<file path="config.mk">
export PLATFORM = asap7
export DESIGN_NAME = axi_rw_arbiter
export DESIGN_NICKNAME = d
export VERILOG_FILES = /design/src/rtl/axi_rw_arbiter.sv
export SDC_FILE = /design/constraint.sdc
export NUM_CORES = 1
export LEC_CHECK = 0
export BUFFER_PORTS_ARGS = -buffer_cell BUFx2_ASAP7_75t_R
export CELL_PAD_IN_SITES_DETAIL_PLACEMENT = 1
export CELL_PAD_IN_SITES_GLOBAL_PLACEMENT = 2
export CORE_ASPECT_RATIO = 0.9
export CORE_UTILIZATION = 26
export CORNER = BC
export CTS_CLUSTER_SIZE = 20
export DETAILED_ROUTE_END_ITERATION = 8
export GPL_TIMING_DRIVEN = 0
export PLACE_DENSITY_LB_ADDON = 0.1
export SLEW_MARGIN = 20
export SYNTH_ARGS = -nofsm -noshare
export SYNTH_HDL_FRONTEND = slang
export SYNTH_SLANG_ARGS = --single-unit
</file>
<file path="constraint.sdc">
# times in ps, capacitances in fF
create_clock -name clk -period 180 [get_ports clk]
set_input_delay 9 -clock clk [delete_from_list [all_inputs] [get_ports clk]]
set_output_delay 9 -clock clk [all_outputs]
set_load 3 [all_outputs]
</file>
<file path="src/rtl/axi_rw_arbiter.sv">
// Burst-granular round-robin arbiter sharing one RAM port between the AXI write and read paths.
// Optional grant statistics counters are built when AXI_RW_ARB_STATS_EN is defined.
module axi_rw_arbiter #(
    parameter int LEN_WIDTH  = 8,
    parameter int STAT_WIDTH = 16
) (
    input  logic                  clk,
    input  logic                  rst,
    input  logic                  wr_req,
    input  logic [LEN_WIDTH-1:0]  wr_len,
    input  logic                  wr_beat,
    input  logic                  rd_req,
    input  logic [LEN_WIDTH-1:0]  rd_len,
    input  logic                  rd_beat,
    output logic                  aw_ready,
    output logic                  ar_ready,
    output logic                  grant_wr,
    output logic                  grant_rd,
    output logic                  last_grant,
    output logic                  proto_err,
    output logic [STAT_WIDTH-1:0] wr_grant_cnt,
    output logic [STAT_WIDTH-1:0] rd_grant_cnt
);

    typedef enum logic [1:0] {
        IDLE = 2'd0,
        WR   = 2'd1,
        RD   = 2'd2,
        TURN = 2'd3
    } state_t;

    state_t               state_reg;
    logic [LEN_WIDTH-1:0] beat_cnt_reg;
    logic                 start_wr;
    logic                 start_rd;

    // On a tie the path opposite the previous grant wins (last_grant=1 means read went last).
    assign start_wr = (state_reg == IDLE) && wr_req && (!rd_req || last_grant);
    assign start_rd = (state_reg == IDLE) && rd_req && !start_wr;

    always_ff @(posedge clk or posedge rst) begin
        if (rst) begin
            state_reg    <= IDLE;
            beat_cnt_reg <= '0;
            aw_ready     <= 1'b0;
            ar_ready     <= 1'b0;
            grant_wr     <= 1'b0;
            grant_rd     <= 1'b0;
            last_grant   <= 1'b1;
            proto_err    <= 1'b0;
        end else begin
            aw_ready <= 1'b0;
            ar_ready <= 1'b0;
            case (state_reg)
                IDLE: begin
                    if (wr_beat || rd_beat)
                        proto_err <= 1'b1;
                    if (start_wr) begin
                        state_reg    <= WR;
                        beat_cnt_reg <= wr_len;
                        grant_wr     <= 1'b1;
                        aw_ready     <= 1'b1;
                        last_grant   <= 1'b0;
                    end else if (start_rd) begin
                        state_reg    <= RD;
                        beat_cnt_reg <= rd_len;
                        grant_rd     <= 1'b1;
                        ar_ready     <= 1'b1;
                        last_grant   <= 1'b1;
                    end
                end
                WR: begin
                    if (rd_beat)
                        proto_err <= 1'b1;
                    if (wr_beat) begin
                        if (beat_cnt_reg == '0) begin
                            state_reg <= TURN;
                            grant_wr  <= 1'b0;
                        end else begin
                            beat_cnt_reg <= beat_cnt_reg - 1'b1;
                        end
                    end
                end
                RD: begin
                    if (wr_beat)
                        proto_err <= 1'b1;
                    if (rd_beat) begin
                        if (beat_cnt_reg == '0) begin
                            state_reg <= TURN;
                            grant_rd  <= 1'b0;
                        end else begin
                            beat_cnt_reg <= beat_cnt_reg - 1'b1;
                        end
                    end
                end
                default: begin
                    // TURN: one dead cycle between bursts; any beat here is unexpected.
                    if (wr_beat || rd_beat)
                        proto_err <= 1'b1;
                    state_reg <= IDLE;
                end
            endcase
        end
    end

`ifdef AXI_RW_ARB_STATS_EN
    logic [1:0]            start_vec;
    logic [STAT_WIDTH-1:0] grant_cnt_reg [2];

    assign start_vec = {start_rd, start_wr};

    generate
        for (genvar gi = 0; gi < 2; gi++) begin : g_stat
            always_ff @(posedge clk or posedge rst) begin
                if (rst)
                    grant_cnt_reg[gi] <= '0;
                else if (start_vec[gi] && (grant_cnt_reg[gi] != '1))
                    grant_cnt_reg[gi] <= grant_cnt_reg[gi] + 1'b1;
            end
        end
    endgenerate

    assign wr_grant_cnt = grant_cnt_reg[0];
    assign rd_grant_cnt = grant_cnt_reg[1];
`else
    assign wr_grant_cnt = '0;
    assign rd_grant_cnt = '0;
`endif

endmodule
</file>
* After elaboration in Yosys (flattened, before gate mapping)
Cells that the tools add are included.
Cells by class: add/subtract/negate cells 1, equal/unequal tests 12, muxes and demuxes 30, reductions and logical operators 21
Operator list (count):
- 8-bit 2-to-1 mux | 5
- 8-bit one-hot mux with 3 select lines | 1
- 2-bit != test, second input constant | 9
- 1-bit 2-to-1 mux | 15
- 2-bit 2-to-1 mux | 5
- 8-bit logical NOT | 1
- 4-bit AND reduction | 2
- 8-bit by 1-bit subtractor with 8-bit output, second input constant | 1
- 1-bit one-hot mux with 2 select lines | 3
- 2-bit one-hot mux with 3 select lines | 1
- 3-bit AND reduction | 2
- 2-bit nonzero test | 3
- 3-bit nonzero test | 2
- 5-bit AND reduction | 1
- 1-bit logical AND | 4
- 3-bit != test, second input constant | 1
- 2-bit by 1-bit equality test with 1-bit output, second input constant | 1
- 2-bit equality test, second input constant | 1
- 1-bit logical NOT | 2
- 2-bit logical NOT | 1
- 1-bit logical OR | 2
- 2-bit AND reduction | 1
Storage, ports and cells: register bits after elaboration 16, output and inout port bits 38, logic and storage cells 72

* Depth between registers and ports, before layout
Gate-level depths: netlist of run 1.
word-level depth 8, gate-level depth with buffers 7, gate-level depth less buffers 6

* Least setup slack after synthesis of run 1
OpenSTA, ideal clock, no wires.
kind register -> register, from register beat_cnt_reg[0], to register beat_cnt_reg[5], library setup time 5.2 ps, arrival 192.3 ps, data required time 174.8 ps, slack -17.5 ps, cell stages (with the launch flop) 6, path buffers 0, clock period less this slack 197.5 ps, path through DFFASRHQNx1 -> AND5x1 -> AND3x2 -> AOI21x1 -> OA211x2 -> AO21x2
Between the ends: word-level cells in the longest chain between the ends 4, elaborated cells on any way between the ends 6, those cells by class add/sub: 1; mux: 4; reduce/logical: 1
Ends and longest elaborated chain:
- start, declared | line 33 | logic [LEN_WIDTH-1:0] beat_cnt_reg;
- start signal, assigned | line 60 | beat_cnt_reg <= wr_len;
- start signal, assigned | line 66 | beat_cnt_reg <= rd_len;
- start signal, assigned | line 80 | beat_cnt_reg <= beat_cnt_reg - 1'b1;
- 8-bit by 1-bit subtractor with 8-bit output or 8-bit logical NOT (tied branches)
- 8-bit 2-to-1 mux (*) | line 76, 88
- 8-bit 2-to-1 mux (on tied branches) | line 87, 75
- 8-bit one-hot mux with 3 select lines (*) | line 54 | case (state_reg)
Mark *: on every way between the ends. The rest lies on a longest branch, timed or not. The select of a mux whose other input is x is not followed. A chain may end at the register's enable or synchronous reset.

* Final worst setup path of run 1
from register state_reg[0], to register beat_cnt_reg[3]
Between the ends: word-level cells in the longest chain between the ends 7, elaborated cells on any way between the ends 15, those cells by class eq/ne: 5; mux: 2; reduce/logical: 8
Ends and longest elaborated chain:
- start, declared | line 32 | state_t state_reg;
- start signal, assigned | line 43 | state_reg <= IDLE;
- start signal, assigned | line 59 | state_reg <= WR;
- start signal, assigned | line 65 | state_reg <= RD;
- 2-bit logical NOT | line 38, 39, 54
- 1-bit logical AND (2 in a row) | line 38 | assign start_wr = (state_reg == IDLE) && wr_req && (!rd_req || last_grant);
- 1-bit logical NOT | line 39 | assign start_rd = (state_reg == IDLE) && rd_req && !start_wr;
- 1-bit logical AND | line 39
- 3-bit != test (no line)
- 4-bit AND reduction (no line)
Parallel ways exist; a longest one is shown, timed or not.

==> run summary, run 1 <==
status - complete, but fails checks
failing checks - setup timing
RD Place Congestion - 0.513
Antenna diodes - 0
maxcap violations - 0
#FFs+latches synth - 16
unrepaired setup endpoints after global routing - yes
Max Fclk - 5.46 GHz
clk sinks - 16
DR WL/cell - 1.56 um
HP Class - in2reg
Seq/Total Area, Yosys - 33.7%
CP max stage delay - 48 ps
Critical Path Sink Type - flip-flop
VDD IR-drop max - 6.75 mV
maximum clock path buffer count - 2
DR vias - 1647
Worst Skew - 2.19 ps
H-Tree Depth - 1
CTS clock-pin slew for the worst setup and hold paths - 22 ps
Worst Path Buf+Inv - 2
Pwr Density - 43300 nW/um2
Hold WS - 1.02 ps
Die Wd - 10.8 um
WL final - 483 um
vias in the first global route - 1591
average size of a mapped cell - 0.118 um2
vias per cell - 5.31
grt ovf - 0
CTS buffer count - 3
Slew @ Worst Pin - 110 ps
gr usage total - 5.64%
Fin Setup TNS - -10.6 ps
Netlist Area Pre-Place - 18.0 um2
worst setup margin - -3.23 ps
dpl hpwl - 362 um
Req. time, crit path - 201 ps
Yosys warning count - 1
Most common cell on crit path - BUFx6f
Rows - 28
DRT Pass-1 Iters - 2
Tot Pwr - 1.16 mW
worst-path cell chain - BUFx6f -> AND3x4 -> NAND2x2 -> BUFx6f -> AND3x1 -> AO221x2 -> AO22x2
number of DRC markers in iteration 0 - 32
max reg flops - 8
die area - 107 um2
global-route wire length before repair - 754 um
Worst slew margin - 65.7%
fin nets - 277
critical path class - reg2reg
P&R area growth vs syn - 48.7%
fin. max-slew vios - 0
Final Critical Period - 183 ps
Final period util - 102%
Yosys cell types - 34
post-route cell area - 26.8 um2
final hold vios - 0
Static Leakage - 14.7 nW
largest delay contributor family on the critical path - simple AND/OR/NAND/NOR gates
Syn Inst Count - 152
Startpoint Class - flip-flop
clock root cell - BUFx2
dpl cell area - 23.8 um2
die height - 9.90 um
share of cells above drive strength 1 - 44.9%
DRT antenna net count - 0
fillcell total - 481
critical-path maximum fanout - 8
final setup fails - 6
worst path arrival time - 204 ps
CTS tree - done
residual DRC count - 0
Initial Util - 27.4%
I/O Buffers - 27
num ports - 60
worst skew pair latency - 33 ps
Critical Path Slowest Stage Cell - DFFASRHQNx1
core area - 65.7 um2
pin count of the biggest net entering global routing - 17
[synthesized netlist by cell type, drive strengths merged]
cell type | n | area share [%]
AND2 | 4 | 1.9
AND3 | 13 | 6.4
AND4 | 1 | 0.57
AND5 | 1 | 0.65
AO21 | 19 | 9.3
AO22 | 1 | 0.73
AO221 | 2 | 1.7
AO32 | 1 | 0.65
AOI21 | 5 | 3.2
AOI22 | 1 | 0.81
BUF | 36 | 16
DFFASRHQN | 16 | 34
INV | 18 | 4.5
NAND2 | 8 | 4.2
NOR2 | 1 | 0.49
OA21 | 3 | 1.7
OA211 | 4 | 2.6
OA22 | 1 | 0.81
OAI21 | 4 | 2.6
OAI22 | 2 | 1.6
OR3 | 6 | 2.9
OR4 | 1 | 0.57
TIEHI | 1 | 0.24
TIELO | 1 | 0.24
XNOR2 | 1 | 0.89
XOR2 | 1 | 0.97
[final cells by class]
cell class,count,area (um2),share of cell area (%)
Multi-Input combinational cell,80,8.49,31.7
Sequential cell,16,6.07,22.6
Timing Repair Buffer,52,4.33,16.2
Buffer,36,2.97,11.1
Tie cell,48,2.10,7.84
Tap cell,56,1.63,6.10
Inverter,18,0.802,2.99
Clock buffer,4,0.394,1.47
[where the power goes]
part / leakage [nW] / internal (mW) / switching (mW)
clock: 0.283 / 0.0475 / 0.0463
combinational: 12.5 / 0.437 / 0.376
sequential: 1.89 / 0.208 / 0.0449
total: 14.7 / 0.693 / 0.467
[logic make-up (layout without fill, tap and decap cells)]
kind of cell	after synthesis	count (layout)	share of synthesized area (%)
AOI/OAI and AO/OA	43	43	25.7
xor gates and xnor gates	2	2	1.86
buffers and inverters	54	110	20.5
DFF	16	16	33.7
other	2	48	0.486
and+or+nand+nor	35	35	17.7
[worst paths after layout]
path / end / cells after the start / start / slack, ps
setup reg to reg: beat_cnt_reg[3]$_DFFE_PP0P_ / 7 / state_reg[0]$_DFFE_PP0P_ / -3
setup / recovery: beat_cnt_reg[3]$_DFFE_PP0P_ / 7 / state_reg[0]$_DFFE_PP0P_ / -3
hold reg to reg: grant_wr$_DFFE_PP0P_ / 1 / grant_wr$_DFFE_PP0P_ / 39
hold / removal: beat_cnt_reg[1]$_DFFE_PP0P_ / 4 / wr_len[1] / 1
min in group asynchronous: proto_err$_DFFE_PP0P_ / 3 / rst / 10
max in group asynchronous: last_grant$_DFFE_PP1P_ / 3 / rst / 126
[metal layers]
| metal | wire length [um] | GRT usage [%] |
|---|---|---|
| M3 | 207 | 10.1 |
| M7 | 0 | 0 |
| M2 | 196 | 12.6 |
| M6 | 0 | 0 |
| M4 | 56 | 2.91 |
| M5 | 23 | 2.21 |
[tightest hold or removal path: stages]
cell and delay [ps]:
BUFx2 10, INVx1 4, OA211x2 18, OAI22x1 6
[through the flow]
step                util, %  std cells  worst slack, ps
global route           40.7        310            -7.80
global placement       36.2        281            -24.6
detailed placement     36.2        281            -24.4
finish                 40.7        310            -3.23
floorplan                 -        198            -10.1
CTS                    39.8        305            -1.46
[cell usage in the layout (no fill, tap or decap)]
cell type    instances
AOI22x1              1
OR3x1                6
AND5x2               1
AO32x1               1
OA211x2              4
OA21x2               3
NAND2x1              7
BUFx12f              1
BUFx3               18
XOR2x1               1
AND3x2               1
TIELOx1             32
AND2x2               4
XNOR2x2              1
AO221x1              1
AND3x4               1
OA22x2               1
AO21x2               2
OR4x1                1
NOR2x1               1
BUFx2               66
INVx1               17
INVx2                1
OAI22x1              2
NAND2x2              1
AO21x1              17
AO221x2              1
DFFASRHQNx1         16
BUFx8                1
AOI21x1              5
OAI21x1              4
AO22x2               1
TIEHIx1             16
BUFx6f               6
AND3x1              11
AND4x1               1
[timing repair]
action / in CTS / in global routing
endpoints found under the setup margin: 8 / 9
gates resized for setup: 5 / 7
cloned: 0 / 1
hold buffers: 3 / 0
setup buffers: 17 / 4
pin swaps: 3 / 9
endpoints found under the hold margin: 17 / 0
(Power assumes the default switching activity.)
==> run 2, diff against run 1 <==
==> constraint.sdc (replaced) <==
# times in ps, capacitances in fF
create_clock -name clk -period 150 [get_ports clk]
set_input_delay 7.5 -clock clk [delete_from_list [all_inputs] [get_ports clk]]
set_output_delay 7.5 -clock clk [all_outputs]
set_load 3 [all_outputs]
==> run 2 against run 1 <==
Net effect: the flow still finishes with violations (setup timing); wire length is the same; sequential share of layout area is essentially flat; final area grew 0.22%; clock skew shrank 0.24 ps; setup slack lost 23 ps; register-to-register slack lost 23 ps; sequential cell count is the same; count of clock-buffer cells in the layout shrank 1; hold slack gained 1.5 ps; non-clock buffer count is the same; highest routed layer unchanged.
==> run summary, run 2 (same netlist as run 1, synthesis figures left out) <==
CTS buffer count - 3 (unchanged)
Most common cell on crit path - BUFx6f (unchanged)
worst skew pair latency - 32 ps (was 33 ps)
Pwr Density - 50300 nW/um2 (was 43300 nW/um2)
Static Leakage - 14.8 nW (was 14.7 nW)
worst setup margin - -26.6 ps (was -3.23 ps)
grt ovf - 0 (unchanged)
DRT antenna net count - 0 (unchanged)
Worst slew margin - 67.0% (was 65.7%)
fin. max-slew vios - 0 (unchanged)
Critical Path Sink Type - flip-flop (unchanged)
vias per cell - 5.22 (was 5.31)
I/O Buffers - 27 (unchanged)
Die Wd - 10.8 um (unchanged)
Req. time, crit path - 170 ps (was 201 ps)
critical path class - reg2reg (unchanged)
dpl hpwl - 364 um (was 362 um)
share of cells above drive strength 1 - 46.2% (was 44.9%)
num ports - 60 (unchanged)
commonest cells after routing, fill and taps aside - BUFx2 (66), TIELOx1 (32) (was BUFx2 (66), TIELOx1 (32), BUFx3 (18))
HP Class - in2reg (unchanged)
Hold WS - 2.57 ps (was 1.02 ps)
fin nets - 277 (unchanged)
RD Place Congestion - 0.518 (was 0.513)
GR peak layer - M2 (unchanged)
critical-path maximum fanout - 8 (unchanged)
area of the multi-input gates - 8.68 um2 (was 8.49 um2)
final setup fails - 10 (was 6)
Startpoint Class - flip-flop (unchanged)
residual DRC count - 0 (unchanged)
CTS clock-pin slew for the worst setup and hold paths - 21 ps (was 22 ps)
Finished Layout Cells - 309 (was 310)
Antenna diodes - 0 (unchanged)
worst-path cell chain - BUFx6f -> AND3x4 -> NAND2x2 -> BUFx6f -> AND3x1 -> AO221x2 -> AO22x2 (unchanged)
commonest non-fill, non-tap cell in the layout - BUFx2 (unchanged)
P&R area growth vs syn - 49.1% (was 48.7%)
core area - 65.7 um2 (unchanged)
pin count of the biggest net entering global routing - 17 (unchanged)
maxcap violations - 0 (unchanged)
final hold vios - 0 (unchanged)
M4 Resource Use GR - 3.03% (was 2.91%)
number of DRC markers in iteration 0 - 29 (was 32)
Slew @ Worst Pin - 106 ps (was 110 ps)
DR WL/cell - 1.56 um (about the same)
die area - 107 um2 (unchanged)
Final period util - 118% (was 102%)
failing checks - setup timing (unchanged)
fillcell total - 461 (was 481)
H-Tree Depth - 1 (unchanged)
DRT Pass-1 Iters - 2 (unchanged)
DR vias - 1613 (was 1647)
gr usage total - 5.64% (about the same)
maximum clock path buffer count - 2 (unchanged)
clock root cell - BUFx2 (unchanged)
CTS tree - done (unchanged)
Final Critical Period - 177 ps (was 183 ps)
Rows - 28 (unchanged)
CP max stage delay - 44 ps (was 48 ps)
die height - 9.90 um (unchanged)
clk sinks - 16 (unchanged)
global-route wire length before repair - 762 um (was 754 um)
register area - 6.07 um2 (unchanged)
M2 Track Usage GR - 11.7% (was 12.6%)
VDD IR-drop max - 7.43 mV (was 6.75 mV)
Worst Skew - 1.95 ps (was 2.19 ps)
placed cells - 281 (unchanged)
Initial Util - 27.4% (unchanged)
vias in the first global route - 1646 (was 1591)
worst path arrival time - 197 ps (was 204 ps)
Critical Path Slowest Stage Cell - DFFASRHQNx1 (unchanged)
WL final - 483 um (unchanged)
Max Fclk - 5.66 GHz (was 5.46 GHz)
status - complete, but fails checks (unchanged)
max reg flops - 8 (unchanged)
unrepaired setup endpoints after global routing - yes (unchanged)
GR Util M3 - 10.9% (was 10.1%)
==> run 2: cell count changes in the layout (fill, tap and decap cells not counted), moves of 2 or more <==
cell,change
BUFx3,-2
NAND2x1,-2
NAND2x2,+2
BUFx6f,+2
==> run 2: report_power, final <==
group | internal, mW | switching [mW] | leakage [nW]
Clock | 0.0274 | 0.0510 | 0.130
Combinational | 0.515 | 0.458 | 12.8
Sequential | 0.250 | 0.0487 | 1.89
==> run 2: through the flow <==
stage	power, mW	worst slack, ps	cell area [um2]	util, %	TNS (ps)
3_3_place_gp	1.05	-54.7	23.8	36.2	-397
2_1_floorplan	0.959	-40.1	20.2	-	-271
4_1_cts	1.33	-26.7	26.6	40.5	-204
3_5_place_dp	1.06	-55.7	23.8	36.2	-406
5_1_grt	1.40	-30.2	26.8	40.8	-255
6_report	1.35	-26.6	26.8	40.8	-220
==> run 2: layout make-up <==
cell class / count / share of cell area, %
repair buffers: 52 / 16.3
inverters: 18 / 3.04
multi-input cells: 80 / 32.3
plain buffers: 36 / 11.0
flip-flops and latches: 16 / 22.6
tie cells: 48 / 7.82
clock buffers: 3 / 0.815
well taps: 56 / 6.08
==> run 2: timing repair <==
| item | CTS | global route |
|---|---|---|
| endpoints found under the hold margin | 11 | 1 |
| endpoints found under the setup margin | 11 | 11 |
| setup buffers | 20 | 1 |
| resized for setup | 12 | 2 |
| hold buffers | 3 | 1 |
| pin swaps | 16 | 3 |
==> run 2: routing by layer <==
layer,wire length [um],part of all wire (%)
M7,0,0
M2,192,40
M5,21,4.3
M4,57,12
M3,212,44
M6,0,0
==> run 2: path summary, 6_finish.rpt <==
path                                           from                          end  slack [ps]  cells after the start
min in group asynchronous                       rst  beat_cnt_reg[6]$_DFFE_PP0P_           9                      3
min                                       wr_len[6]  beat_cnt_reg[6]$_DFFE_PP0P_           3                      3
min reg2reg                    grant_wr$_DFFE_PP0P_         grant_wr$_DFFE_PP0P_          39                      1
max in group asynchronous                       rst       last_grant$_DFFE_PP1P_          97                      3
max reg2reg                state_reg[0]$_DFFE_PP0P_  beat_cnt_reg[3]$_DFFE_PP0P_         -27                      7
max                        state_reg[0]$_DFFE_PP0P_  beat_cnt_reg[3]$_DFFE_PP0P_         -27                      7
==> run 2: critical path: cells and delay by family (launching register included) <==
family | cells | cell delay [ps]
buffers and inverters | 2 | 35
AOI/OAI and AO/OA | 2 | 32
and+or+nand+nor | 3 | 50
DFF | 1 | 44
==> run 3, diff against run 2 <==
--- a/config.mk
+++ b/config.mk
@@ -5,11 +5,12 @@
 export SDC_FILE = /design/constraint.sdc
 export NUM_CORES = 1
 export LEC_CHECK = 0
+export ABC_AREA = 1
 export BUFFER_PORTS_ARGS = -buffer_cell BUFx2_ASAP7_75t_R
 export CELL_PAD_IN_SITES_DETAIL_PLACEMENT = 1
 export CELL_PAD_IN_SITES_GLOBAL_PLACEMENT = 2
 export CORE_ASPECT_RATIO = 0.9
-export CORE_UTILIZATION = 26
+export CORE_UTILIZATION = 28
 export CORNER = BC
 export CTS_CLUSTER_SIZE = 20
 export DETAILED_ROUTE_END_ITERATION = 8
==> run 3 against run 2 <==
Net effect: the flow still finishes with violations (setup timing); largest cell class unchanged; via count rose by 12%; die area is 12% higher; global-route usage is 0.15 points lower; critical path type unchanged; sequential power is 5% higher; largest power group unchanged; hold slack worse by 2.2 ps; highest routed layer unchanged.
==> run summary, run 3 <==
status - complete, but fails checks (unchanged)
failing checks - setup timing (unchanged)
maximum clock path buffer count - 2 (unchanged)
Synth async-reset ratio - 100% (unchanged)
Yosys top cell area share - 27.1% (was 33.7%)
Req. time, crit path - 172 ps (was 170 ps)
Antenna diodes - 0 (unchanged)
CTS tree - done (unchanged)
WL final - 511 um (was 483 um)
clk sinks - 16 (unchanged)
Netlist Area Pre-Place - 22.4 um2 (was 18.0 um2)
critical path class - reg2reg (unchanged)
Hold Crit Depth - 5 (was 3)
residual DRC count - 0 (unchanged)
global-route wire length before repair - 850 um (was 762 um)
Clock Power Share - 5.7% (was 5.8%)
Yosys warning count - 1 (unchanged)
maxcap violations - 0 (unchanged)
max reg flops - 8 (unchanged)
Synth top cells by count - BUFx2 (32), OAI21x1 (27), INVx1 (21), NAND2x1 (17), DFFASRHQNx1 (16) (was BUFx2 (32), AO21x1 (18), INVx1 (17), DFFASRHQNx1 (16), AND3x1 (12))
P&R area growth vs syn - 49.6% (was 49.1%)
register area - 6.07 um2 (unchanged)
most numerous cell in the Yosys netlist - BUFx2 (unchanged)
commonest non-fill, non-tap cell in the layout - BUFx2 (unchanged)
HP Class - in2reg (unchanged)
Max Fclk - 5.75 GHz (was 5.66 GHz)
share of cells above drive strength 1 - 48.4% (was 46.2%)
sw power - 0.945 mW (was 0.557 mW)
Initial Util - 28.6% (was 27.4%)
CTS clock-pin slew for the worst setup and hold paths - 23 ps (was 21 ps)
number of DRC markers in iteration 0 - 16 (was 29)
Worst slew margin - 65.7% (was 67.0%)
worst r2r src - beat_cnt_reg[0]$_DFFE_PP0P_ (was state_reg[0]$_DFFE_PP0P_)
die area - 120 um2 (was 107 um2)
DR vias - 1806 (was 1613)
Critical Path Slowest Stage Cell - DFFASRHQNx1 (unchanged)
fillcell total - 567 (was 461)
die height - 10.5 um (was 9.90 um)
Seq/Total Area, Yosys - 27.1% (was 33.7%)
Final Critical Period - 174 ps (was 177 ps)
unrepaired setup endpoints after global routing - yes (unchanged)
critical-path maximum fanout - 4 (was 8)
fin. max-slew vios - 0 (unchanged)
sequential power share - 16.1% (was 22.1%)
pin count of the biggest net entering global routing - 17 (unchanged)
DRT Pass-1 Iters - 2 (unchanged)
flop-to-flop setup slack - -24 ps (was -27 ps)
leading area contributor after synthesis - DFFASRHQNx1 (unchanged)
Worst Reg-to-Reg Cells - 7 (unchanged)
Rows - 31 (was 28)
main area contributors after synthesis - DFFASRHQNx1 (27%), OAI21x1 (14%), BUFx2 (10%), NAND2x1 (6.7%), NOR2x1 (5.1%) (was DFFASRHQNx1 (34%), BUFx2 (13%), AO21x1 (8.7%), AND3x1 (5.8%), INVx1 (4.1%))
Worst Skew - 2.83 ps (was 1.95 ps)
#FFs+latches synth - 16 (unchanged)
core area - 78.2 um2 (was 65.7 um2)
Hold WS - 0.401 ps (was 2.57 ps)
num ports - 60 (unchanged)
DR WL/cell - 1.38 um (was 1.56 um)
CP max stage delay - 52 ps (was 44 ps)
clock root cell - BUFx2 (unchanged)
CTS buffer count - 3 (unchanged)
FF-to-FF End - state_reg[1]$_DFFE_PP0P_ (was beat_cnt_reg[3]$_DFFE_PP0P_)
grt ovf - 0 (unchanged)
worst setup margin - -23.9 ps (was -26.6 ps)
dpl cell area - 28.3 um2 (was 23.8 um2)
Comb pwr share - 78.2% (was 72.1%)
gr usage total - 5.50% (was 5.64%)
RD Place Congestion - 0.536 (was 0.518)
Slew @ Worst Pin - 110 ps (was 106 ps)
Hold EP - beat_cnt_reg[7]$_DFFE_PP0P_ (was beat_cnt_reg[6]$_DFFE_PP0P_)
Die Wd - 11.4 um (was 10.8 um)
Pwr Density - 58200 nW/um2 (was 50300 nW/um2)
H-Tree Depth - 1 (unchanged)
Most common cell on crit path - NAND2x1 (was BUFx6f)
Switching Share - 48.6% (was 41.3%)
VDD IR-drop max - 12.2 mV (was 7.43 mV)
area of the multi-input gates - 12.3 um2 (was 8.68 um2)
DRT antenna net count - 0 (unchanged)
Yosys cell types - 31 (was 34)
Static Leakage - 18.8 nW (was 14.8 nW)
vias in the first global route - 1897 (was 1646)
worst path arrival time - 196 ps (was 197 ps)
HP Start - wr_len[7] (was wr_len[6])
internal power - 1.00 mW (was 0.792 mW)
Main synth FF type - DFFASRHQNx1 (unchanged)
fin nets - 331 (was 277)
post-route cell area - 33.4 um2 (was 26.8 um2)
average size of a mapped cell - 0.121 um2 (was 0.118 um2)
final hold vios - 0 (unchanged)
Final period util - 116% (was 118%)
commonest cells after routing, fill and taps aside - BUFx2 (76), TIELOx1 (32), OAI21x1 (27) (was BUFx2 (66), TIELOx1 (32))
dpl hpwl - 386 um (was 364 um)
final setup fails - 12 (was 10)
worst skew pair latency - 33 ps (was 32 ps)
Syn Inst Count - 185 (was 152)
worst-path cell chain - NAND2x2 -> NOR2x2 -> NAND3x1 -> NAND2x1 -> NAND2x1 -> NAND2x1 -> OAI21x1 (was BUFx6f -> AND3x4 -> NAND2x2 -> BUFx6f -> AND3x1 -> AO221x2 -> AO22x2)
Critical Path Sink Type - flip-flop (unchanged)
I/O Buffers - 27 (unchanged)
Startpoint Class - flip-flop (unchanged)
vias per cell - 4.88 (was 5.22)
-- run 3: changes by cell type after synthesis, sizes merged, moves of 3 or more --
cell,previous run,this run
OR3,6,0
NAND3,0,4
AND3,13,2
NOR2,1,16
NOR3,0,6
OA21,3,6
INV,18,29
AOI21,5,9
AO21,19,2
OA211,4,0
OAI21,4,27
NAND2,8,22
-- run 3: what timing repair did --
action,4_1_cts,5_1_grt
resized for setup,15,0
gates cloned,0,0
endpoints found under the setup margin,13,13
hold buffers,14,0
setup buffers,29,3
pin swaps,18,2
endpoints found under the hold margin,24,0
-- run 3: worst max path at each step --
| stage | from | to | cells after the start |
|---|---|---|---|
| 6_report | beat_cnt_reg[0]$_DFFE_PP0P_ | state_reg[1]$_DFFE_PP0P_ | 7 |
| 4_1_cts | state_reg[0]$_DFFE_PP0P_ | beat_cnt_reg[5]$_DFFE_PP0P_ | 9 |
| 3_3_place_gp | beat_cnt_reg[0]$_DFFE_PP0P_ | beat_cnt_reg[1]$_DFFE_PP0P_ | 7 |
| 3_5_place_dp | beat_cnt_reg[0]$_DFFE_PP0P_ | beat_cnt_reg[1]$_DFFE_PP0P_ | 7 |
| 2_1_floorplan | beat_cnt_reg[0]$_DFFE_PP0P_ | beat_cnt_reg[0]$_DFFE_PP0P_ | 7 |
| 5_1_grt | state_reg[0]$_DFFE_PP0P_ | beat_cnt_reg[4]$_DFFE_PP0P_ | 9 |
-- run 3: cell families (layout without fill, tap and decap cells) --
logic type      after synthesis  in the layout  share of synthesized area, %
buf+inv                      64            141                          19.6
simple gates                 56             56                          28.6
compound gates               47             47                          24.3
flops                        16             16                          27.1
other cells                   2             48                         0.391
-- run 3: layout make-up --
class	count	share of cell area, %
clock buffers	4	1.18
inverters	29	5.15
multi-input cells	103	36.9
plain buffers	35	8.63
well taps	62	5.41
flip-flops and latches	16	18.1
tie cells	48	6.28
repair buffers	73	18.4
-- run 3: power by group through the flow --
stage / clock, mW / sequential [mW] / combinational, mW
after global routing: 0.118 / 0.316 / 1.59
final: 0.111 / 0.313 / 1.52
after CTS: 0.114 / 0.312 / 1.51
after global placement: 0 / 0.338 / 1.15
after floorplan: 0 / 0.331 / 1.03
after detailed placement: 0 / 0.339 / 1.15
-- run 3: stage by stage --
| step | power, mW | instances | setup WS [ps] | TNS, ps | util (%) |
|---|---|---|---|---|---|
| 2_1_floorplan | 1.36 | 231 | -36.6 | -383 | - |
| 3_5_place_dp | 1.49 | 320 | -52.8 | -562 | 36.2 |
| 6_report | 1.95 | 370 | -23.9 | -239 | 42.8 |
| 5_1_grt | 2.03 | 370 | -30.0 | -321 | 42.8 |
| 4_1_cts | 1.93 | 367 | -23.3 | -235 | 42.4 |
| 3_3_place_gp | 1.49 | 320 | -52.0 | -552 | 36.2 |
-- run 3: metal layers --
metal	up-vias	GRT usage, %	part of all wire, %	wire [um]
M1	748	-	-	-
M2	950	11.7	40	206
M3	78	10.7	46	235
M4	30	2.43	7.8	40
M5	0	2.02	5.5	28
M6	0	0	0	0
M7	-	0	0	0
-- run 3: critical path, delay by kind of cell (launching register included) --
family / cells / cell delay [ps]
AND/OR/NAND/NOR: 6 / 101
AO/OA/AOI/OAI: 1 / 7
flip-flops: 1 / 52
